This design was run with a modified .lib file in place of the original IHP SG13G2 PDK's. Gate delays, capacitances and power were changed (see the excerpt below), so these are not the results of the original IHP SG13G2. The PDK's .lef, .gds and wire RC files are unchanged.

[config.mk]
export PLATFORM = ihp-sg13g2
export DESIGN_NAME = game_session_ctrl
export DESIGN_NICKNAME = d
export VERILOG_FILES = /design/src/rtl/whack_pkg.sv /design/src/rtl/tick_prescaler.sv /design/src/rtl/game_session_ctrl.sv
export SDC_FILE = /design/constraint.sdc
export NUM_CORES = 1
export LEC_CHECK = 0
export BUFFER_PORTS_ARGS = -buffer_cell sg13g2_buf_2
export CAP_MARGIN = 20
export CORE_ASPECT_RATIO = 1.25
export CORE_UTILIZATION = 40
export DETAILED_ROUTE_END_ITERATION = 8
export GPL_TIMING_DRIVEN = 0
export LIB_FILES = /design/modified/sg13g2_stdcell_typ_1p20V_25C.lib
export MAX_ROUTING_LAYER = Metal4
export PLACE_DENSITY_LB_ADDON = 0.15
export SYNTH_ARGS = -nofsm -noshare
export SYNTH_HDL_FRONTEND = slang
export SYNTH_SLANG_ARGS = --single-unit
[constraint.sdc]
create_clock -name clk -period 2.4 [get_ports clk]
set_input_delay 0.72 -clock clk [delete_from_list [all_inputs] [get_ports clk]]
set_output_delay 0.72 -clock clk [all_outputs]
set_load 0.1 [all_outputs]
[src/rtl/whack_pkg.sv]
// whack_pkg: session state encoding and score-driven difficulty tables
// shared by the whack-a-mole session logic.
package whack_pkg;

   typedef enum logic [1:0] {
      IDLE = 2'd0,
      ARM  = 2'd1,
      PLAY = 2'd2,
      OVER = 2'd3
   } session_state_t;

   localparam logic [7:0] LVL1_TH = 8'd5;
   localparam logic [7:0] LVL2_TH = 8'd10;
   localparam logic [7:0] LVL3_TH = 8'd20;

   localparam logic [15:0] PRESET_TBL [4] = '{16'd5000, 16'd4000, 16'd3000, 16'd2000};
   localparam logic [2:0] NUM_LIT_TBL [4] = '{3'd1, 3'd2, 3'd3, 3'd4};

   function automatic logic [1:0] level_of(input logic [7:0] s);
      return s < LVL1_TH ? 2'd0 : s < LVL2_TH ? 2'd1 : s < LVL3_TH ? 2'd2 : 2'd3;
   endfunction

endpackage

[src/rtl/tick_prescaler.sv]
// tick_prescaler: divides clk into a one-cycle tick every TICK_DIV enabled cycles;
// clr restarts the interval so the next tick is a full period away.
module tick_prescaler #(
   parameter int TICK_DIV = 1000
) (
   input  logic clk,
   input  logic rst_n,
   input  logic ena,
   input  logic clr,
   output logic tick
);

   localparam int W = $clog2(TICK_DIV);

   logic [W-1:0] cnt;

   assign tick = ena && cnt == W'(TICK_DIV - 1);

   always_ff @(posedge clk or negedge rst_n)
      if (!rst_n) cnt <= '0;
      else if (clr) cnt <= '0;
      else if (ena) cnt <= tick ? '0 : cnt + 1'b1;

endmodule

[src/rtl/game_session_ctrl.sv]
// game_session_ctrl: whack-a-mole session sequencer (idle, countdown, timed play,
// game over) with score-driven difficulty and a best-score register.
module game_session_ctrl
   import whack_pkg::*;
#(
   parameter int TICK_DIV  = 1000,
   parameter int GAME_MS   = 60000,
   parameter int ARM_MS    = 1000,
   parameter int ARM_STEPS = 3
) (
   input  logic        clk,
   input  logic        rst_n,
   input  logic        ena,
   input  logic        start_btn,
   input  logic [7:0]  score,
   output logic [1:0]  state,
   output logic        play_en,
   output logic        fsm_rst_n,
   output logic        tick,
   output logic [15:0] time_left,
   output logic [1:0]  arm_digit,
   output logic [1:0]  level,
   output logic [15:0] round_preset,
   output logic [2:0]  num_lit,
   output logic [7:0]  high_score,
   output logic        new_high,
   output logic        game_over
);

   session_state_t cur, nxt;
   logic s1, s2, s3;
   logic [15:0] arm_cnt;
   logic start_rise, go, step_done, enter_arm, enter_play, enter_over;
   logic [1:0] lvl_nxt;

   // the synchroniser free-runs so a press during ena=0 is not half-captured
   always_ff @(posedge clk or negedge rst_n)
      if (!rst_n) {s1, s2, s3} <= '0;
      else {s1, s2, s3} <= {start_btn, s1, s2};

   assign start_rise = s2 & ~s3;
   assign go         = ena & start_rise;
   assign step_done  = tick && arm_cnt == 16'(ARM_MS - 1);
   assign enter_arm  = nxt == ARM && cur != ARM;
   assign enter_play = nxt == PLAY && cur == ARM;
   assign enter_over = nxt == OVER && cur == PLAY;
   assign lvl_nxt    = cur == PLAY ? level_of(score) : 2'd0;
   assign state      = cur;

   tick_prescaler #(.TICK_DIV(TICK_DIV)) u_presc (
      .clk   (clk),
      .rst_n (rst_n),
      .ena   (ena),
      .clr   (enter_arm | enter_play),
      .tick  (tick)
   );

   always_ff @(posedge clk or negedge rst_n)
      if (!rst_n) cur <= IDLE;
      else cur <= nxt;

   always_comb begin
      nxt = cur;
      case (cur)
         IDLE: nxt = go ? ARM : IDLE;
         ARM:  nxt = step_done && arm_digit == 2'd1 ? PLAY : ARM;
         PLAY: nxt = tick && time_left == 16'd1 ? OVER : PLAY;
         OVER: nxt = go ? ARM : OVER;
      endcase
   end

   always_comb begin
      play_en   = cur == PLAY;
      fsm_rst_n = cur == PLAY || cur == OVER;
      game_over = cur == OVER;
   end

   always_ff @(posedge clk or negedge rst_n)
      if (!rst_n) begin
         arm_cnt      <= '0;
         arm_digit    <= '0;
         time_left    <= '0;
         level        <= '0;
         round_preset <= PRESET_TBL[0];
         num_lit      <= NUM_LIT_TBL[0];
         high_score   <= '0;
         new_high     <= 1'b0;
      end else if (ena) begin
         new_high <= 1'b0;
         if (enter_arm) begin
            arm_cnt   <= '0;
            arm_digit <= 2'(ARM_STEPS);
         end else if (cur == ARM && tick) begin
            arm_cnt   <= step_done ? '0 : arm_cnt + 16'd1;
            arm_digit <= step_done ? arm_digit - 2'd1 : arm_digit;
         end
         if (enter_play) time_left <= 16'(GAME_MS);
         else if (cur == PLAY && tick) time_left <= time_left - 16'd1;
         if (enter_over && score > high_score) begin
            high_score <= score;
            new_high   <= 1'b1;
         end
         level        <= lvl_nxt;
         round_preset <= PRESET_TBL[lvl_nxt];
         num_lit      <= NUM_LIT_TBL[lvl_nxt];
      end

endmodule

[ihp-sg13g2_excerpts/config.mk]
# From ihp-sg13g2/config.mk (excerpt)
# A value set with ?= is a default, which the design's own settings replace.
export DONT_USE_CELLS += \
sg13g2_lgcp_1 \
sg13g2_sighold \
sg13g2_slgcp_1 \
sg13g2_dfrbp_2
export IO_PLACER_V ?= Metal2
export IO_PLACER_H ?= Metal3
export MIN_ROUTING_LAYER    ?= Metal2
export MAX_ROUTING_LAYER    ?= Metal5
[ihp-sg13g2_excerpts/tech.lef]
# From ihp-sg13g2/lef/sg13g2_tech.lef (excerpt)
LAYER Metal1
  TYPE ROUTING ;
  DIRECTION HORIZONTAL ;
  PITCH 0.42 ;
  WIDTH 0.16 ;
END Metal1
LAYER Metal2
  TYPE ROUTING ;
  DIRECTION VERTICAL ;
  PITCH 0.48 ;
  WIDTH 0.20 ;
END Metal2
LAYER Metal3
  TYPE ROUTING ;
  DIRECTION HORIZONTAL ;
  PITCH 0.42 ;
  WIDTH 0.20 ;
END Metal3
LAYER Metal4
  TYPE ROUTING ;
  DIRECTION VERTICAL ;
  PITCH 0.48 ;
  WIDTH 0.20 ;
END Metal4
LAYER Metal5
  TYPE ROUTING ;
  DIRECTION HORIZONTAL ;
  PITCH 0.42 ;
  WIDTH 0.20 ;
END Metal5
# From ihp-sg13g2/lef/sg13g2_stdcell.lef (excerpt)
SITE CoreSite
  CLASS CORE ;
  SIZE 0.48 BY 3.78 ;
END CoreSite
[ihp-sg13g2_excerpts/setRC.tcl]
# From ihp-sg13g2/setRC.tcl (excerpt)
# Resistance in kohm and capacitance in pF, per um of wire. Final timing uses extracted values instead.
set_layer_rc -layer Metal2 -resistance 2.53519E-03 -capacitance 1.69121E-04
set_layer_rc -layer Metal3 -resistance 1.54329E-03 -capacitance 1.82832E-04
set_layer_rc -layer Metal4 -resistance 6.31424E-04 -capacitance 1.66454E-04
set_layer_rc -layer Metal5 -resistance 6.84051E-04 -capacitance 8.57431E-05
set_wire_rc -signal -resistance 2.07259E-03 -capacitance 1.73072E-04
set_wire_rc -clock -resistance 2.48603E-03 -capacitance 1.44812E-04
[ihp-sg13g2_excerpts/modified/cells.lib]
/* modified .lib (not the original values) */
/* An excerpt, not the whole library; the values are the modified ones that the flow read. Cells:
   for some kinds of gate, the type with the most instances after synthesis (run 1). Some cells of
   the worst setup path after synthesis (run 1) are included. Delay tables are given for some arcs
   of that path, cut to the rows and columns near its slews and loads. Where several tables fit an
   arc's edges, the slowest sets its delay; tables that set no delay on this path are left out. The
   other tables are samples, cut to their first index points. Other cells, attributes and tables are
   omitted. */
/* /design/modified/sg13g2_stdcell_typ_1p20V_25C.lib (modified) */
library (sg13g2_stdcell_typ_1p20V_25C) {
  delay_model : table_lookup;
  capacitive_load_unit (1,pf);
  leakage_power_unit : "1pW";
  time_unit : "1ns";
  voltage_unit : "1V";
  nom_voltage : 1.2;
  power_lut_template (POWER_7x7ds1) {
    variable_1 : input_transition_time;
    variable_2 : total_output_net_capacitance;
  }
  lu_table_template (TIMING_DELAY_7x7ds1) {
    variable_1 : input_net_transition;
    variable_2 : total_output_net_capacitance;
  }
  power_lut_template (passive_POWER_7x1ds1) {
    variable_1 : input_transition_time;
  }
  cell (sg13g2_a21oi_1) {
    area : 9.072;
    cell_leakage_power : 257.573;
    pin (Y) {
      direction : "output";
      function : "!((A1*A2)+B1)";
      max_capacitance : 0.3;
    }
    pin (A1) {
      direction : "input";
      capacitance : 0.00229058;
    }
    pin (A2) {
      direction : "input";
      capacitance : 0.00231761;
    }
    pin (B1) {
      direction : "input";
      capacitance : 0.0021875;
    }
  }
  cell (sg13g2_a221oi_1) {
    area : 14.5152;
    pin (Y) {
      direction : "output";
      function : "!((A1*A2)+(B1*B2)+C1)";
      max_capacitance : 0.3;
      timing () {
        related_pin : "C1";
        timing_sense : negative_unate;
        timing_type : combinational;
        when : "(!A1 * !A2 * B1 * !B2)";
        cell_rise (TIMING_DELAY_7x7ds1) {
          index_1 ("0.0186, 0.0966, 0.174");
          index_2 ("0.001, 0.0234");
          values ( \
            "0.0456266, 0.170914", \
            "0.066925, 0.195135", \
            "0.081969, 0.219185" \
          );
        }
      }
    }
    pin (A1) {
      direction : "input";
      capacitance : 0.00225458;
    }
    pin (A2) {
      direction : "input";
      capacitance : 0.00228188;
    }
    pin (B1) {
      direction : "input";
      capacitance : 0.00222264;
    }
    pin (B2) {
      direction : "input";
      capacitance : 0.00229565;
    }
    pin (C1) {
      direction : "input";
      capacitance : 0.00217048;
    }
  }
  cell (sg13g2_and2_1) {
    area : 9.072;
    cell_leakage_power : 297.238;
    pin (X) {
      direction : "output";
      function : "(A*B)";
      max_capacitance : 0.3;
    }
    pin (A) {
      direction : "input";
      capacitance : 0.00239001;
    }
    pin (B) {
      direction : "input";
      capacitance : 0.00238395;
    }
  }
  cell (sg13g2_and4_1) {
    area : 14.5152;
    pin (X) {
      direction : "output";
      function : "(A*B*C*D)";
      max_capacitance : 0.3;
      timing () {
        related_pin : "D";
        timing_sense : positive_unate;
        timing_type : combinational;
        cell_rise (TIMING_DELAY_7x7ds1) {
          index_1 ("0.0186, 0.0966");
          index_2 ("0.001, 0.0234");
          values ( \
            "0.139669, 0.222515", \
            "0.167619, 0.250848" \
          );
        }
      }
    }
    pin (A) {
      direction : "input";
      capacitance : 0.00222758;
    }
    pin (B) {
      direction : "input";
      capacitance : 0.00234604;
    }
    pin (C) {
      direction : "input";
      capacitance : 0.00234172;
    }
    pin (D) {
      direction : "input";
      capacitance : 0.0023492;
    }
  }
  cell (sg13g2_buf_1) {
    area : 7.2576;
    cell_leakage_power : 251.523;
    pin (X) {
      direction : "output";
      function : "A";
      max_capacitance : 0.3;
    }
    pin (A) {
      direction : "input";
      capacitance : 0.00255763;
    }
  }
  cell (sg13g2_buf_4) {
    area : 14.5152;
    pin (X) {
      direction : "output";
      function : "A";
      max_capacitance : 1.2;
      timing () {
        related_pin : "A";
        timing_sense : positive_unate;
        timing_type : combinational;
        cell_rise (TIMING_DELAY_7x7ds1) {
          index_1 ("0.0186, 0.0966");
          index_2 ("0.001, 0.0936, 0.156");
          values ( \
            "0.0786576, 0.162584, 0.211448", \
            "0.124944, 0.210183, 0.258793" \
          );
        }
      }
    }
    pin (A) {
      direction : "input";
      capacitance : 0.00418343;
    }
  }
  cell (sg13g2_dfrbpq_1) {
    area : 48.9888;
    cell_leakage_power : 643.25;
    pin (Q) {
      direction : "output";
      function : "IQ";
      max_capacitance : 0.3;
      timing () {
        related_pin : "CLK";
        timing_sense : non_unate;
        timing_type : rising_edge;
        cell_rise (TIMING_DELAY_7x7ds1) {
          index_1 ("0.0186, 0.0966, 0.174");
          index_2 ("0.001, 0.0234");
          values ( \
            "0.143807, 0.203832", \
            "0.178372, 0.238926", \
            "0.201988, 0.26243" \
          );
        }
      }
    }
    pin (CLK) {
      direction : "input";
      capacitance : 0.00221574;
      internal_power () {
        rise_power (passive_POWER_7x1ds1) {
          index_1 ("0.0186, 0.0966");
          values ( \
            "0.0079537, 0.00767556" \
          );
        }
      }
    }
    pin (D) {
      direction : "input";
      capacitance : 0.0011357;
    }
    pin (RESET_B) {
      direction : "input";
      capacitance : 0.00406933;
    }
    ff (IQ,IQN) {
      clear : "RESET_B'";
      clocked_on : "CLK";
      next_state : "D";
    }
  }
  cell (sg13g2_inv_1) {
    area : 5.4432;
    cell_leakage_power : 152.468;
    pin (Y) {
      direction : "output";
      function : "!(A)";
      max_capacitance : 0.3;
    }
    pin (A) {
      direction : "input";
      capacitance : 0.0030395;
    }
  }
  cell (sg13g2_inv_4) {
    area : 10.8864;
    pin (Y) {
      direction : "output";
      function : "!(A)";
      max_capacitance : 1.2;
      timing () {
        related_pin : "A";
        timing_sense : negative_unate;
        timing_type : combinational;
        cell_rise (TIMING_DELAY_7x7ds1) {
          index_1 ("0.0966, 0.174, 0.3294");
          index_2 ("0.001, 0.0936, 0.156");
          values ( \
            "0.0313767, 0.128092, 0.173629", \
            "0.0383506, 0.161943, 0.212953", \
            "0.046414, 0.214315, 0.278564" \
          );
        }
      }
    }
    pin (A) {
      direction : "input";
      capacitance : 0.0118944;
    }
  }
  cell (sg13g2_mux2_1) {
    area : 18.144;
    cell_leakage_power : 460.654;
    pin (X) {
      direction : "output";
      function : "(!S*A0)+(S*A1)";
      max_capacitance : 0.3;
      timing () {
        related_pin : "S";
        timing_sense : negative_unate;
        timing_type : combinational;
        when : "(A0 * !A1)";
        cell_fall (TIMING_DELAY_7x7ds1) {
          index_1 ("0.0186, 0.0966");
          index_2 ("0.001, 0.0234");
          values ( \
            "0.127518, 0.188309", \
            "0.158233, 0.218957" \
          );
        }
      }
    }
    pin (A0) {
      direction : "input";
      capacitance : 0.00289177;
    }
    pin (A1) {
      direction : "input";
      capacitance : 0.00299999;
    }
    pin (S) {
      direction : "input";
      capacitance : 0.00525232;
    }
  }
  cell (sg13g2_nand2_1) {
    area : 7.2576;
    cell_leakage_power : 100.745;
    pin (Y) {
      direction : "output";
      function : "!(A*B)";
      max_capacitance : 0.3;
    }
    pin (A) {
      direction : "input";
      capacitance : 0.00331882;
    }
    pin (B) {
      direction : "input";
      capacitance : 0.00342484;
    }
  }
  cell (sg13g2_nand4_1) {
    area : 10.8864;
    pin (Y) {
      direction : "output";
      function : "!(A*B*C*D)";
      max_capacitance : 0.3;
      timing () {
        related_pin : "A";
        timing_sense : negative_unate;
        timing_type : combinational;
        cell_fall (TIMING_DELAY_7x7ds1) {
          index_1 ("0.0186, 0.0966, 0.174");
          index_2 ("0.001, 0.0234, 0.039, 0.0648");
          values ( \
            "0.0468566, 0.193692, 0.294146, 0.460006", \
            "0.0682927, 0.220991, 0.321821, 0.488082", \
            "0.0833965, 0.248251, 0.349716, 0.516043" \
          );
        }
      }
    }
    pin (A) {
      direction : "input";
      capacitance : 0.00330168;
    }
    pin (B) {
      direction : "input";
      capacitance : 0.00346189;
    }
    pin (C) {
      direction : "input";
      capacitance : 0.00348343;
    }
    pin (D) {
      direction : "input";
      capacitance : 0.00344924;
    }
  }
  cell (sg13g2_nor2_1) {
    area : 7.2576;
    cell_leakage_power : 207.309;
    pin (Y) {
      direction : "output";
      function : "!(A+B)";
      max_capacitance : 0.3;
      timing () {
        related_pin : "A";
        timing_sense : negative_unate;
        timing_type : combinational;
        cell_rise (TIMING_DELAY_7x7ds1) {
          index_1 ("0.0186, 0.0966, 0.174");
          index_2 ("0.001, 0.0234, 0.039");
          values ( \
            "0.0427869, 0.176375, 0.26795", \
            "0.0669228, 0.208121, 0.300003", \
            "0.0800374, 0.23582, 0.328875" \
          );
        }
      }
      internal_power () {
        related_pin : "B";
        rise_power (POWER_7x7ds1) {
          index_1 ("0.0186, 0.0966, 0.174");
          index_2 ("0.001, 0.0234");
          values ( \
            "0.00206115, 0.00244667", \
            "0.00198418, 0.00221294", \
            "0.00212636, 0.00219253" \
          );
        }
      }
    }
    pin (A) {
      direction : "input";
      capacitance : 0.00243254;
    }
    pin (B) {
      direction : "input";
      capacitance : 0.00233525;
    }
  }
  cell (sg13g2_o21ai_1) {
    area : 9.072;
    cell_leakage_power : 277.342;
    pin (Y) {
      direction : "output";
      function : "!((A1+A2)*B1)";
      max_capacitance : 0.3;
      timing () {
        related_pin : "A1";
        timing_sense : negative_unate;
        timing_type : combinational;
        cell_rise (TIMING_DELAY_7x7ds1) {
          index_1 ("0.0186, 0.0966");
          index_2 ("0.001, 0.0234, 0.039");
          values ( \
            "0.0815466, 0.272825, 0.4038", \
            "0.116325, 0.312359, 0.44368" \
          );
        }
      }
    }
    pin (A1) {
      direction : "input";
      capacitance : 0.0028321;
    }
    pin (A2) {
      direction : "input";
      capacitance : 0.0028061;
    }
    pin (B1) {
      direction : "input";
      capacitance : 0.00269609;
    }
  }
  cell (sg13g2_or3_1) {
    area : 12.7008;
    pin (X) {
      direction : "output";
      function : "(A+B+C)";
      max_capacitance : 0.3;
      timing () {
        related_pin : "A";
        timing_sense : positive_unate;
        timing_type : combinational;
        cell_fall (TIMING_DELAY_7x7ds1) {
          index_1 ("0.0966, 0.174");
          index_2 ("0.001, 0.0234");
          values ( \
            "0.137577, 0.202162", \
            "0.153791, 0.219394" \
          );
        }
      }
    }
    pin (A) {
      direction : "input";
      capacitance : 0.00230886;
    }
    pin (B) {
      direction : "input";
      capacitance : 0.00224959;
    }
    pin (C) {
      direction : "input";
      capacitance : 0.00213874;
    }
  }
  cell (sg13g2_or4_1) {
    area : 14.5152;
    cell_leakage_power : 304.067;
    pin (X) {
      direction : "output";
      function : "(A+B+C+D)";
      max_capacitance : 0.3;
    }
    pin (A) {
      direction : "input";
      capacitance : 0.00230319;
    }
    pin (B) {
      direction : "input";
      capacitance : 0.00222246;
    }
    pin (C) {
      direction : "input";
      capacitance : 0.00219331;
    }
    pin (D) {
      direction : "input";
      capacitance : 0.00212024;
    }
  }
  cell (sg13g2_tiehi) {
    area : 7.2576;
    cell_leakage_power : 83.6152;
    pin (L_HI) {
      direction : "output";
      function : "1";
    }
  }
  cell (sg13g2_xnor2_1) {
    area : 14.5152;
    cell_leakage_power : 340.842;
    pin (Y) {
      direction : "output";
      function : "!(A^B)";
      max_capacitance : 0.3;
      timing () {
        related_pin : "A";
        timing_sense : non_unate;
        timing_type : combinational;
        cell_rise (TIMING_DELAY_7x7ds1) {
          index_1 ("0.0186, 0.0966, 0.174");
          index_2 ("0.001, 0.0234");
          values ( \
            "0.0440608, 0.150996", \
            "0.0663696, 0.177052", \
            "0.0802282, 0.199557" \
          );
        }
      }
      internal_power () {
        related_pin : "B";
        rise_power (POWER_7x7ds1) {
          index_1 ("0.0186, 0.0966, 0.174");
          index_2 ("0.001, 0.0234");
          values ( \
            "0.00572736, 0.00570355", \
            "0.00548458, 0.00559809", \
            "0.0054886, 0.00560812" \
          );
        }
      }
    }
    pin (A) {
      direction : "input";
      capacitance : 0.00505961;
    }
    pin (B) {
      direction : "input";
      capacitance : 0.00457948;
    }
  }
}
The following results are with the modified .lib, not the original.
# Cells and area after synthesis (run 1), for the excerpt's cell types
# synth_cells_by_type
cell	count	area_um2
dfrbpq_1	64	3135.3
nor2_1	33	239.5
nand2_1	28	203.2
xnor2_1	26	377.4
o21ai_1	25	226.8
inv_1	21	114.3
buf_1	20	145.2
nand4_1	13	141.5
a21oi_1	10	90.7
and2_1	9	81.6
or4_1	6	87.1
mux2_1	5	90.7
and4_1	3	43.5
or3_1	3	38.1
a221oi_1	2	29.0
buf_4	2	29.0
inv_4	1	10.9
tiehi	1	7.3
other types (17)	99	1055.9
all cells	371	6147.1

# Cell delays on the worst setup path before layout (run 1)
# Ideal clock, no wire load.
# synth_launch
path_type	input to register
port_arrival_ns	0.7200
# synth_path_arcs
cell	arc	edges	in_slew_ns	fanout	load_cap_pF	cell_delay_ns
buf_8	A to X	rise to rise	0.0000	9	0.0300	0.0646
and4_1	D to X	rise to rise	0.0306	1	0.0044	0.1564
buf_4	A to X	rise to rise	0.0445	6	0.0220	0.1132
nand4_1	A to Y	rise to fall	0.0444	6	0.0241	0.2075
inv_4	A to Y	fall to rise	0.2394	5	0.1166	0.2048
nand4_1	A to Y	rise to fall	0.1660	3	0.0071	0.1265
or3_1	A to X	fall to fall	0.1140	1	0.0021	0.1444
a221oi_1	C1 to Y	fall to rise	0.0275	1	0.0044	0.0669
buf_4	A to X	rise to rise	0.0933	6	0.0291	0.1488
mux2_1	S to X	rise to fall	0.0536	1	0.0011	0.1417
# synth_capture
t_arrival_ns	2.0948
required_time_ns	2.2854
path_slack_ns	0.1906

The following results are with the modified .lib, not the original.
==> run summary, run 1 <==
The flow ran to the end, but the final reports show violations. The checks that failed: fanout limit. The power share of the clock group is 37.3%. The final antenna-violating net count came out at 0. The tree is rooted in a sg13g2_buf_4. Setup total negative slack on the finished layout was measured at 0 ns. The buffer depth of the longest clock path came out at 2. The later-pin clock latency in the skew report came out at 0.39 ns.

The via count normalized by instance count came out at 5.858. The overall die height came out at 173.6 um. In the global route stage, overall resource usage came out at 9.028%. The synthesized netlist occupies a cell area of 6147 um^2. The number of buffers inserted during clock tree synthesis came out at 17. STA puts the critical path data required time at 1.68 ns. The floorplan die area came out at 25320 um^2. After detailed routing, the average wire length per cell comes to 24.70 um.

The portion of the post-synthesis area used by sequential elements is 51.00%. IR analysis of the VDD net gives a maximum drop of 7.426 mV. The shortest period the worst path allows is 2.335 ns. The DRC marker count from the first detailed-route iteration is 161.

Ranked by total cell area, the synthesized netlist is headed by sg13g2_dfrbpq_1 51%, sg13g2_xnor2_1 6.1%, sg13g2_nor2_1 3.9%, sg13g2_o21ai_1 3.7%, sg13g2_nand2_1 3.3%. The flip-flop and latch count after synthesis came out at 64. Clock tree synthesis found a total of 64 sinks. At the pin with the least slew margin, the transition time is 0.6326 ns. The post-synthesis cell type with the largest combined area is sg13g2_dfrbpq_1.

The detailed router put a total of 6187 um of wire on Metal2. The reported max-cap violation count is 0. The count of boundary I/O pins came out at 66.

The clock tree from TritonCTS is built. The final layout net count came out at 480. The core region is 15020 um^2. The analysis attributes to cell leakage a power of 788.1 nW.

Counting instances in the post-synthesis netlist gives the leading cell types as 64 x sg13g2_dfrbpq_1, 33 x sg13g2_nor2_1, 28 x sg13g2_nand2_1. The final number of setup-violating endpoints came out at 0. After detailed routing, the Metal4 layer carries 210 um of wire. The maximum fanout encountered on the critical timing path is 8. The count of inserted antenna diode cells is 0. The switching part of the total came out at 20.93%. The signal arrival time at the worst endpoint is 1.61 ns. The total length of routed Metal3 wires came out at 5110 um. The post-placement worst setup slack came out at -0.2972 ns.

The standard-cell row count is 36. The critical path class is input port to primary output. For this run, the leading register cell type out of synthesis is sg13g2_dfrbpq_1.

The number of iterations in the first detailed-routing pass is 4. The power spent charging and discharging nets is 0.0004344 W. The largest net degree at the start of global routing came out at 17. The startpoint type of the worst setup path is an input port. The number of tap cells added at floorplan is 0. In this run the power density over the cells is 287.4 nW/um^2. The remaining routing DRC violations is 0.

The global-route wire length before repair is 18400 um. The worst setup path is captured at a primary output. Summed over all layers, the routed wires come to 11510 um. The synthesis-to-layout area growth is 17.47%. The number of cells in the finished layout apart from fillers is 466. The max-slew violation total from the final report is 0. After clock tree synthesis, the flow added hold-fix buffers numbering 0. For this run, the top clock speed supported by timing is 0.4283 GHz. The number of warnings printed during yosys synthesis came out at 1. The total grt overflow came out at 0. Once routing completed, OpenROAD measured the worst setup slack at 0.06527 ns. The cell internal power dissipation is 0.001640 W. The width of the die came out at 145.9 um. After clock tree synthesis, the clock-pin slew on the worst setup and hold paths is 0.03 ns.

The congestion estimate from routability-driven global placement came to 0.6163. The number of global-route vias before repair was 2905. The number of port buffers is 55. The min-delay analysis places its worst path in the category flip-flop to flip-flop. Registers are responsible for 54.4% of the overall power.

The synthesized netlist cell count came out at 371. The area share of the largest cell type after synthesis is 51.00%. The maximum clock skew at final layout came out at 0.004554 ns.

The number of antenna violations at the first check in global routing was 0. The half-perimeter wire length after placement came out at 8719 um. The part of the power in combinational logic came out at 8.3%. The initial utilization of the core area, before any placement, comes to 40.92%. The H-tree was split into 4 levels.

The final hold violation count was 0. The tightest slew margin relative to the limit came out at 74.77%. The number of unique standard cell types used by synthesis is 35.

The max-fanout violation count came out at 1. The post-route fraction of the period consumed by the critical path came out at 97.28%. The number of placed instances, taps included came out at 448. The cell with the most instances after synthesis is sg13g2_dfrbpq_1. The average cell area after synthesis came out at 16.57 um^2.

The share of post-route cells with drive strength above 1 came out at 17.38%. Across all layers, the routed design uses 2730 vias. Setup repair after global routing left no endpoint under its margin.
## final cells by class
class	instances	area, um^2
tie	9	65.32
buffer	24	206.8
inverter	22	125.2
sequential	64	3135
timing repair buffer	71	631.4
clock buffer	17	391.9
multi-input combinational	259	2665
fill	899	7802
## through the flow
| step | hold slack (ns) | total power, W | cell area, um^2 | util [%] |
|---|---|---|---|---|
| final | 0.1808 | 0.002075 | 7221 | 48.07 |
| after global routing | 0.1905 | 0.002163 | 7221 | 48.07 |
| after CTS | 0.1847 | 0.002093 | 7212 | 48.01 |
| after detailed placement | 0.1747 | 0.001311 | 6806 | 45.30 |
| after global placement | 0.1721 | 0.001302 | 6697 | 44.58 |
| after floorplan | 0.1677 | 0.001257 | 6198 | - |
## power by group through the flow
stage / clock, W / sequential (W) / combinational [W]
floorplan: 0 / 0.00115 / 0.000104
global placement: 0 / 0.00114 / 0.000161
detailed placement: 0 / 0.00114 / 0.000171
CTS: 0.000793 / 0.00113 / 0.000172
global route: 0.000842 / 0.00113 / 0.000188
finish: 0.000775 / 0.00113 / 0.000172
## final timing paths
path	cells past startpoint	slack, ns	end	startpoint
max in group asynchronous	4	1.13	arm_digit[0]	rst_n
worst max register to register	6	0.68	arm_cnt[12]	state[0]
worst min-delay path	0	0.18	s2	s1
worst min register to register	0	0.18	s2	s1
min in group asynchronous	3	0.92	u_presc.cnt[5]	rst_n
worst max-delay path	7	0.07	tick	ena
## cell families after synthesis
logic type | count (synthesis) | share of synthesized area [%]
DFF | 64 | 51.00
buffers and inverters | 46 | 5.402
other | 2 | 0.2361
muxes | 5 | 1.476
xor gates and xnor gates | 37 | 8.737
AOI/OAI and AO/OA | 43 | 6.787
and+or+nand+nor | 174 | 26.36
## layout by cell type, fill, tap and decap left out, types with 4 or more instances in the layout
| cell type | instances |
|---|---|
| sg13g2_buf_1 | 35 |
| sg13g2_inv_1 | 21 |
| sg13g2_nor2b_1 | 13 |
| sg13g2_tielo | 6 |
| sg13g2_mux2_1 | 5 |
| sg13g2_nor2_1 | 33 |
| sg13g2_nand3_1 | 16 |
| sg13g2_or4_1 | 6 |
| sg13g2_nand3b_1 | 4 |
| sg13g2_a21oi_1 | 10 |
| sg13g2_o21ai_1 | 25 |
| sg13g2_buf_8 | 18 |
| sg13g2_and3_1 | 5 |
| sg13g2_buf_2 | 56 |
| sg13g2_dfrbpq_1 | 64 |
| sg13g2_nor3_1 | 15 |
| sg13g2_nor4_1 | 11 |
| sg13g2_nand4_1 | 13 |
| sg13g2_xor2_1 | 11 |
| sg13g2_and2_1 | 9 |
| sg13g2_nand2b_1 | 9 |
| sg13g2_xnor2_1 | 26 |
| sg13g2_nand2_1 | 28 |
## critical path, stage by stage
cell	delay, ns
sg13g2_buf_8	0.06
sg13g2_buf_2	0.13
sg13g2_and4_1	0.20
sg13g2_buf_4	0.13
sg13g2_nand4_1	0.16
sg13g2_inv_4	0.09
sg13g2_buf_8	0.14
## repair_timing
item                       in CTS  in global routing
resized for setup               2                  1
setup endpoints to repair       1                  1
setup buffers                   1                  0
## layer usage
| metal | share of wire [%] | global-route usage (%) | up-vias |
|---|---|---|---|
| Metal1 | - | - | 1493 |
| Metal2 | 54 | 16.59 | 1197 |
| Metal3 | 44 | 10.14 | 40 |
| Metal4 | 1.8 | 0 | 0 |
| Metal5 | 0 | - | - |
## sequential cells by signal, indices dropped and copies added (netlist names)
signal        cells
s3                1
u_presc.cnt      10
time_left        16
round_preset      3
num_lit           2
s2                1
s1                1
state             2
high_score        8
arm_digit         2
new_high          1
arm_cnt          16
level             1
Power figures use the tool's default switching activity.
==> inputs of run 2 (changes only) <==
--- a/config.mk
+++ b/config.mk
@@ -5,11 +5,11 @@
 export SDC_FILE = /design/constraint.sdc
 export NUM_CORES = 1
 export LEC_CHECK = 0
-export BUFFER_PORTS_ARGS = -buffer_cell sg13g2_buf_2
 export CAP_MARGIN = 20
 export CORE_ASPECT_RATIO = 1.25
 export CORE_UTILIZATION = 40
 export DETAILED_ROUTE_END_ITERATION = 8
+export DONT_BUFFER_PORTS = 1
 export GPL_TIMING_DRIVEN = 0
 export LIB_FILES = /design/modified/sg13g2_stdcell_typ_1p20V_25C.lib
 export MAX_ROUTING_LAYER = Metal4
The following results are with the modified .lib, not the original.
==> run 2 against run 1 <==
Against the previous run:
- the flow still finishes with violations (fanout limit)
- clock power fell by 1%
- total power fell by 1.9%
- clock skew fell by 0.00064 ns
- critical endpoint unchanged
- non-clock buffer count fell by 65
- highest routed layer unchanged
- sequential cell count did not move
- die area did not move
- via count fell by 8.8%
- hold slack improved by 0.0050 ns
- global-route usage fell by 0.81 points
- setup slack improved by 0.023 ns
- combinational power fell by 33%
- critical path type unchanged
- routed wire length fell by 7.3%
==> run summary, run 2 (same netlist as run 1, synthesis figures left out) <==
The flow ran to the end, but the final reports show violations. The final reports fail on fanout limit. The maximum cell stage delay along the critical path is 0.19 ns. The worst setup path is of the input port to primary output kind. For the finished layout, the period the worst path requires is 2.311 ns. The tightest slew margin relative to the limit is 77.77%. The worst setup path is launched from an input port. Of the total power, the share spent switching nets is 19.80%. The power spent charging and discharging nets came out at 0.0004031 W. The total wirelength of the detailed-routed design came out at 10670 um. After the last flow step, the layout net total stands at 415. The number of iterations in the first detailed-routing pass is 5.

The number of buffers inserted during clock tree synthesis came out at 17. The remaining routing DRC violations came out at 0. Tap insertion was completed with 0 tapcells. The width of the die is 145.9 um.

The post-placement worst setup slack came out at -0.4065 ns. The max-slew violation total from the final report came out at 0. After detailed routing, the average wire length per cell comes to 26.62 um.

Routability-driven placement finished with a final weighted congestion of 0.6235. The finished cells cover 6637 um^2. The share of total power dissipated in the clock network is 37.6%.

The slack of the critical path came out at 0.08875 ns. The routed length on Metal4 came out at 65 um. The maximum VDD drop came out at 9.687 mV.

The number of port buffers came out at 0. The clock net in this run drives a total of 64 sinks. After the first detailed-routing iteration, the DRC count stood at 145. The post-route fraction of the period consumed by the critical path is 96.30%. The initialized floorplan defines 36 standard-cell rows. In this run, flip-flops and latches consume 56.7% of the power.

The final hold violation count came out at 0. The root buffer cell chosen for the clock tree is sg13g2_buf_4. The number of global-route vias before repair was 2556. The count of nets left with antenna violations once routing finished came out at 0. The global-route wire length before repair came out at 16930 um.

The largest net degree at the start of global routing came out at 65. For the worst setup path, the data required time is 1.68 ns. The endpoint identified for the worst register-to-register timing path is arm_cnt[7]. The later-pin clock latency in the skew report came out at 0.39 ns. For the pin with the worst max-slew slack, the measured transition is 0.5575 ns. In the final routing, the length of wire on Metal2 measures 5854 um. CTS built an H-tree with a depth of 4. The reported max-cap violation count is 0. In this run the most critical hold path is launched from s1.

The library cell used most frequently in the layout, excluding fill and tap cells, is sg13g2_dfrbpq_1. Once placement finished, the instance area stood at 6234 um^2. Power spread over the standard cell area amounts to 306.6 nW/um^2. The via count came out at 2490. The analysis attributes to cell leakage a power of 824.7 nW. The cell internal power dissipation came out at 0.001631 W. The count of boundary I/O pins came out at 66. In the final layout, the registers with the most flip-flops are arm_cnt: 16 flops, time_left: 16 flops, u_presc.cnt: 10 flops. The part of the power in combinational logic is 5.7%. The aggregate global-route resource usage came out at 8.217%.

The maximum clock frequency is 0.4327 GHz. The signal arrival time at the worst endpoint is 1.59 ns. Following the worst setup path forward leads to its endpoint at tick. The signal on the critical path passes through buf_8 > buf_2 > and4_1 > buf_4 > nand4_1 > inv_4. The register-to-register path setup slack is 0.28 ns.

The final core area utilization came out at 44.18%. The total grt overflow is 0. The final number of setup-violating endpoints came out at 0. Setup repair after global routing left no endpoint under its margin.

The maximum fanout encountered on the critical timing path is 8. The maximum clock skew at final layout came out at 0.003918 ns. STA classifies the critical path endpoint as a primary output. The overall die height came out at 173.6 um. The depth of the worst register-to-register path came out at 6. The count of inserted antenna diode cells came out at 0.

The critical path starts at ena. The post-route netlist has 6.733% of its cells at a drive strength greater than 1. The buffer depth of the longest clock path is 2. The clock edge transition at the registers on the reported setup and hold paths came out at 0.04 ns. The via count normalized by instance count came out at 6.209.

The summed negative setup slack over all endpoints is 0 ns. The kind of path behind the tightest hold check is flip-flop to flip-flop. The total length of routed Metal3 wires came out at 4752 um.

After clock tree synthesis, the flow added hold-fix buffers numbering 0. The half-perimeter wire length after placement is 7798 um. The floorplan step defined a die boundary enclosing 25320 um^2.

The number of antenna violations at the first check in global routing came out at 0. The max-fanout violation count came out at 1. The master of the slowest instance on the critical path is sg13g2_and4_1.

The startpoint of the worst register-to-register path is state[0]. The core region is 15020 um^2. TritonCTS built the clock tree. The synthesis-to-layout area growth is 7.969%. In the layout the commonest cells are 64 x sg13g2_dfrbpq_1, 33 x sg13g2_nor2_1, 28 x sg13g2_nand2_1, 26 x sg13g2_xnor2_1.

The detailed router used layers up to and including Metal4. The initial core utilization is 40.92%.
run 2: how the worst min path moves through the flow:
stage / depth (start not counted) / to / slack [ns]
after floorplan: 0 / s2 / 0.17
after global placement: 0 / s2 / 0.17
after detailed placement: 0 / s2 / 0.18
after CTS: 0 / s2 / 0.19
after global routing: 0 / s2 / 0.20
final: 0 / s2 / 0.19
run 2: per-layer routing:
layer | GRT usage, % | up-vias
Metal1 | - | 1359
Metal2 | 14.75 | 1114
Metal3 | 9.496 | 17
Metal4 | 0 | 0
Metal5 | - | -
run 2: cell type report:
class | instances | area [um^2]
Timing Repair Buffer | 6 | 45.36
Multi-Input combinational cell | 259 | 2665
Sequential cell | 64 | 3135
Clock buffer | 17 | 391.9
Inverter | 22 | 127.0
Fill cell | 906 | 8386
Buffer | 24 | 206.8
Tie cell | 9 | 65.32
run 2: power groups by stage:
stage               registers (W)  clock network (W)  logic, W
floorplan                 0.00115                  0  0.000104
global placement          0.00116                  0  0.000113
detailed placement        0.00116                  0  0.000114
CTS                       0.00115           0.000783  0.000115
global route              0.00116           0.000826  0.000129
finish                    0.00115           0.000765  0.000116
run 2: metrics by stage:
| step | total power [W] | hold slack [ns] | cells |
|---|---|---|---|
| 6_report | 0.002035 | 0.1858 | 401 |
| 5_1_grt | 0.002115 | 0.1970 | 401 |
| 4_1_cts | 0.002051 | 0.1904 | 401 |
| 3_5_place_dp | 0.001279 | 0.1761 | 383 |
| 3_3_place_gp | 0.001277 | 0.1711 | 378 |
| 2_1_floorplan | 0.001257 | 0.1677 | 378 |
run 2: repair_timing:
action | 4_1_cts | 5_1_grt
resized for setup | 2 | 0
setup endpoints to repair | 2 | 0
setup buffers | 1 | 0
run 2: worst max-delay path, delay by kind of cell:
kind | cells | cell delay [ns]
buffers and inverters | 4 | 0.51
and+or+nand+nor | 2 | 0.36
==> inputs of run 3 (changes only) <==
==> constraint.sdc (replaced) <==
create_clock -name clk -period 2.4 [get_ports clk]
set_input_delay 0.24 -clock clk [delete_from_list [all_inputs] [get_ports clk]]
set_output_delay 0.24 -clock clk [all_outputs]
set_load 0.1 [all_outputs]
The following results are with the modified .lib, not the original.
==> run 3 against run 2 <==
Against the previous run:
- the run still ends with fanout limit unresolved
- utilization rose by 1.4 points
- critical path depth rose by 1
- final area rose by 3.3%
- critical path type is now flip-flop to flip-flop
- highest routed layer unchanged
- clock skew barely moved
- clock-buffer cell count did not move
- sequential share of layout area fell by 1.5 points
- sequential cell count did not move
- routed wire length rose by 4.2%
- critical endpoint is now high_score[5]
==> run summary, run 3 (same netlist as run 1, synthesis figures left out) <==
The floorplan step set the die height to 173.6 um. The slew at the pin closest to its max-slew limit came out at 0.5186 ns. The internal portion of the total power is 0.001640 W. The maximum cell stage delay along the critical path came out at 0.50 ns. The initial core utilization came out at 40.92%. The share of post-route cells with drive strength above 1 came out at 6.444%. The count of inserted antenna diode cells came out at 0. The total wirelength of the detailed-routed design came out at 11120 um. The slowest stage of the critical path is the sg13g2_dfrbpq_1 cell. For the worst setup path, the data arrival time is 2.32 ns. In this run the horizontal extent of the chip is 145.9 um. The maximum clock frequency is 0.4873 GHz. The final number of setup-violating endpoints came out at 0. The max-slew violation total from the final report is 0. The largest net degree at the start of global routing is 65. The max-fanout violation count came to 1. The number of iterations in the first detailed-routing pass is 5.

In the final layout, the registers with the most flip-flops are arm_cnt: 16 flops, time_left: 16 flops, u_presc.cnt: 10 flops. The number of global-route vias before repair came out at 2598. Leaving out fill and tap cells, the most frequent cell in the layout is sg13g2_dfrbpq_1. The clock reaches the later pin of the worst-skew pair after 0.39 ns.

The slack of the critical path is 0.3478 ns. The endpoint required time on the critical path is 2.66 ns. The worst-case IR drop observed on VDD is 9.753 mV.

The number of clock sinks seen by CTS is 64. The part of the total power dissipated in sequential elements is 56.0%. The DRC marker count from the first detailed-route iteration is 108. In the layout the commonest cells are 64 x sg13g2_dfrbpq_1, 35 x sg13g2_buf_1, 33 x sg13g2_nor2_1, 28 x sg13g2_nand2_1, 26 x sg13g2_xnor2_1. Across the placement rows, the number of tap cells is 0.

The summed negative setup slack over all endpoints is 0 ns. The total grt overflow came out at 0. Combinational logic is responsible for 6.8% of the overall power. The floorplan has 36 rows.

The total area inside the core boundary comes to 15020 um^2. The post-placement worst setup slack came out at 0.01828 ns. The H-tree depth is 4.

Dividing the detail-routed wire length by the instance count gives 26.54 um. The global-route wire length before repair is 17170 um. The power share of the clock group came out at 37.2%.

The number of port buffers came out at 0. Walking the worst path, the cells encountered are nand2b_1 > inv_2 > and4_1 > nand4_1 > nor3_1 > o21ai_1 > o21ai_1. The number of antenna violations at the first check in global routing came to 0.

The final reports fail on fanout limit. In the routed layout, each cell is associated on average with a via count of 6.112. Setup repair after global routing left no endpoint under its margin. The run finished, with violations left.

The power per cell area came out at 300.3 nW/um^2. Measured against its own limit, the worst slew margin works out to 79.32%. The switching part of the total is 20.29%.

During I/O placement, the number of pins put on the boundary was 66. The clock edge transition at the registers on the reported setup and hold paths came out at 0.04 ns. The die covers 25320 um^2. The critical path class is flip-flop to flip-flop. The synthesis-to-layout area growth came out at 11.51%.

The worst setup path is launched from a flip-flop. In the finished design, the share of the clock period the worst path needs comes to 85.51%. The aggregate global-route resource usage came out at 8.337%. The final layout contains 433 nets.

The remaining routing DRC violations is 0. The reported max-cap violation count is 0. The maximum clock skew at final layout is 0.003617 ns. TritonCTS built the clock tree.

The leakage power came out at 813.6 nW. The shortest period the worst path allows is 2.052 ns. The clock passes through at most 2 buffers. The most prevalent standard cell on the critical path is sg13g2_o21ai_1.

The library cell used as clock root buffer is sg13g2_buf_4. The register-to-register path setup slack came out at 0.35 ns. The routed layout has 2561 vias. The kind of path behind the tightest hold check is input port to flip-flop. The maximum fanout encountered on the critical timing path is 8. The final antenna-violating net count is 0. The congestion estimate from routability-driven global placement came to 0.6235.

The layout has 898 filler cells. Summed over all nets, the switching power comes to 0.0004178 W. STA classifies the critical path endpoint as a flip-flop. The final hold violation count came out at 0. The number of buffers inserted during clock tree synthesis came out at 17. The half-perimeter wire length after placement came out at 7798 um.
run 3: cell count changes in the layout (fill, tap and decap cells not counted):
cell	previous run	this run
sg13g2_buf_1	25	35
sg13g2_dlygate4sd3_1	0	9
sg13g2_buf_2	2	1
sg13g2_nor3_2	0	1
sg13g2_nor3_1	15	14
run 3: what timing repair did:
action	4_1_cts	5_1_grt
gates resized for setup	0	2
hold buffers	9	0
hold endpoints to repair	72	0
setup buffers	0	0
setup endpoints to repair	0	9
run 3: cell type report:
| cell class | instances | area [um^2] | area share, % |
|---|---|---|---|
| flip-flops and latches | 64 | 3135 | 45.74 |
| multi-input cells | 259 | 2673 | 38.99 |
| clock buffers | 17 | 391.9 | 5.717 |
| repair buffers | 24 | 255.8 | 3.732 |
| plain buffers | 24 | 206.8 | 3.017 |
| inverters | 22 | 127.0 | 1.853 |
| tie cells | 9 | 65.32 | 0.9529 |
run 3: critical path, delay by kind of cell (launching register included):
family | cells | cell delay [ns]
AOI/OAI and AO/OA | 2 | 0.18
DFF | 1 | 0.50
buffers and inverters | 1 | 0.33
and+or+nand+nor | 4 | 0.91
run 3: path summary, 6_finish.rpt:
path                           from  cells past startpoint              to
max                        state[1]                      7   high_score[5]
min                        score[5]                      3   high_score[5]
max reg2reg                state[1]                      7   high_score[5]
min reg2reg                      s1                      0              s2
max in group asynchronous     rst_n                      4      num_lit[1]
min in group asynchronous     rst_n                      2  u_presc.cnt[3]
run 3: per-layer routing:
| metal | track usage, % | wire length (um) | share of wire [%] |
|---|---|---|---|
| Metal2 | 15.08 | 5965 | 54 |
| Metal5 | - | 0 | 0 |
| Metal4 | 0 | 128 | 1.2 |
| Metal3 | 9.551 | 5028 | 45 |
run 3: power groups by stage:
stage / registers (W) / clock network, W / logic [W]
2_1_floorplan: 0.00115 / 0 / 0.000104
3_3_place_gp: 0.00116 / 0 / 0.000113
3_5_place_dp: 0.00116 / 0 / 0.000114
4_1_cts: 0.00116 / 0.000783 / 0.000135
5_1_grt: 0.00116 / 0.000826 / 0.000156
6_report: 0.00115 / 0.000765 / 0.000141
run 3: metrics by stage:
stage,cells,power (W),util (%),hold WS [ns],cell area [um^2]
CTS,409,0.002074,45.08,0.02311,6773
detailed placement,383,0.001279,41.50,0.1761,6234
finish,419,0.002059,45.63,0.04064,6855
global route,419,0.002142,45.63,0.01068,6855
floorplan,378,0.001257,-,0.1677,6198
global placement,378,0.001277,41.26,0.1711,6198
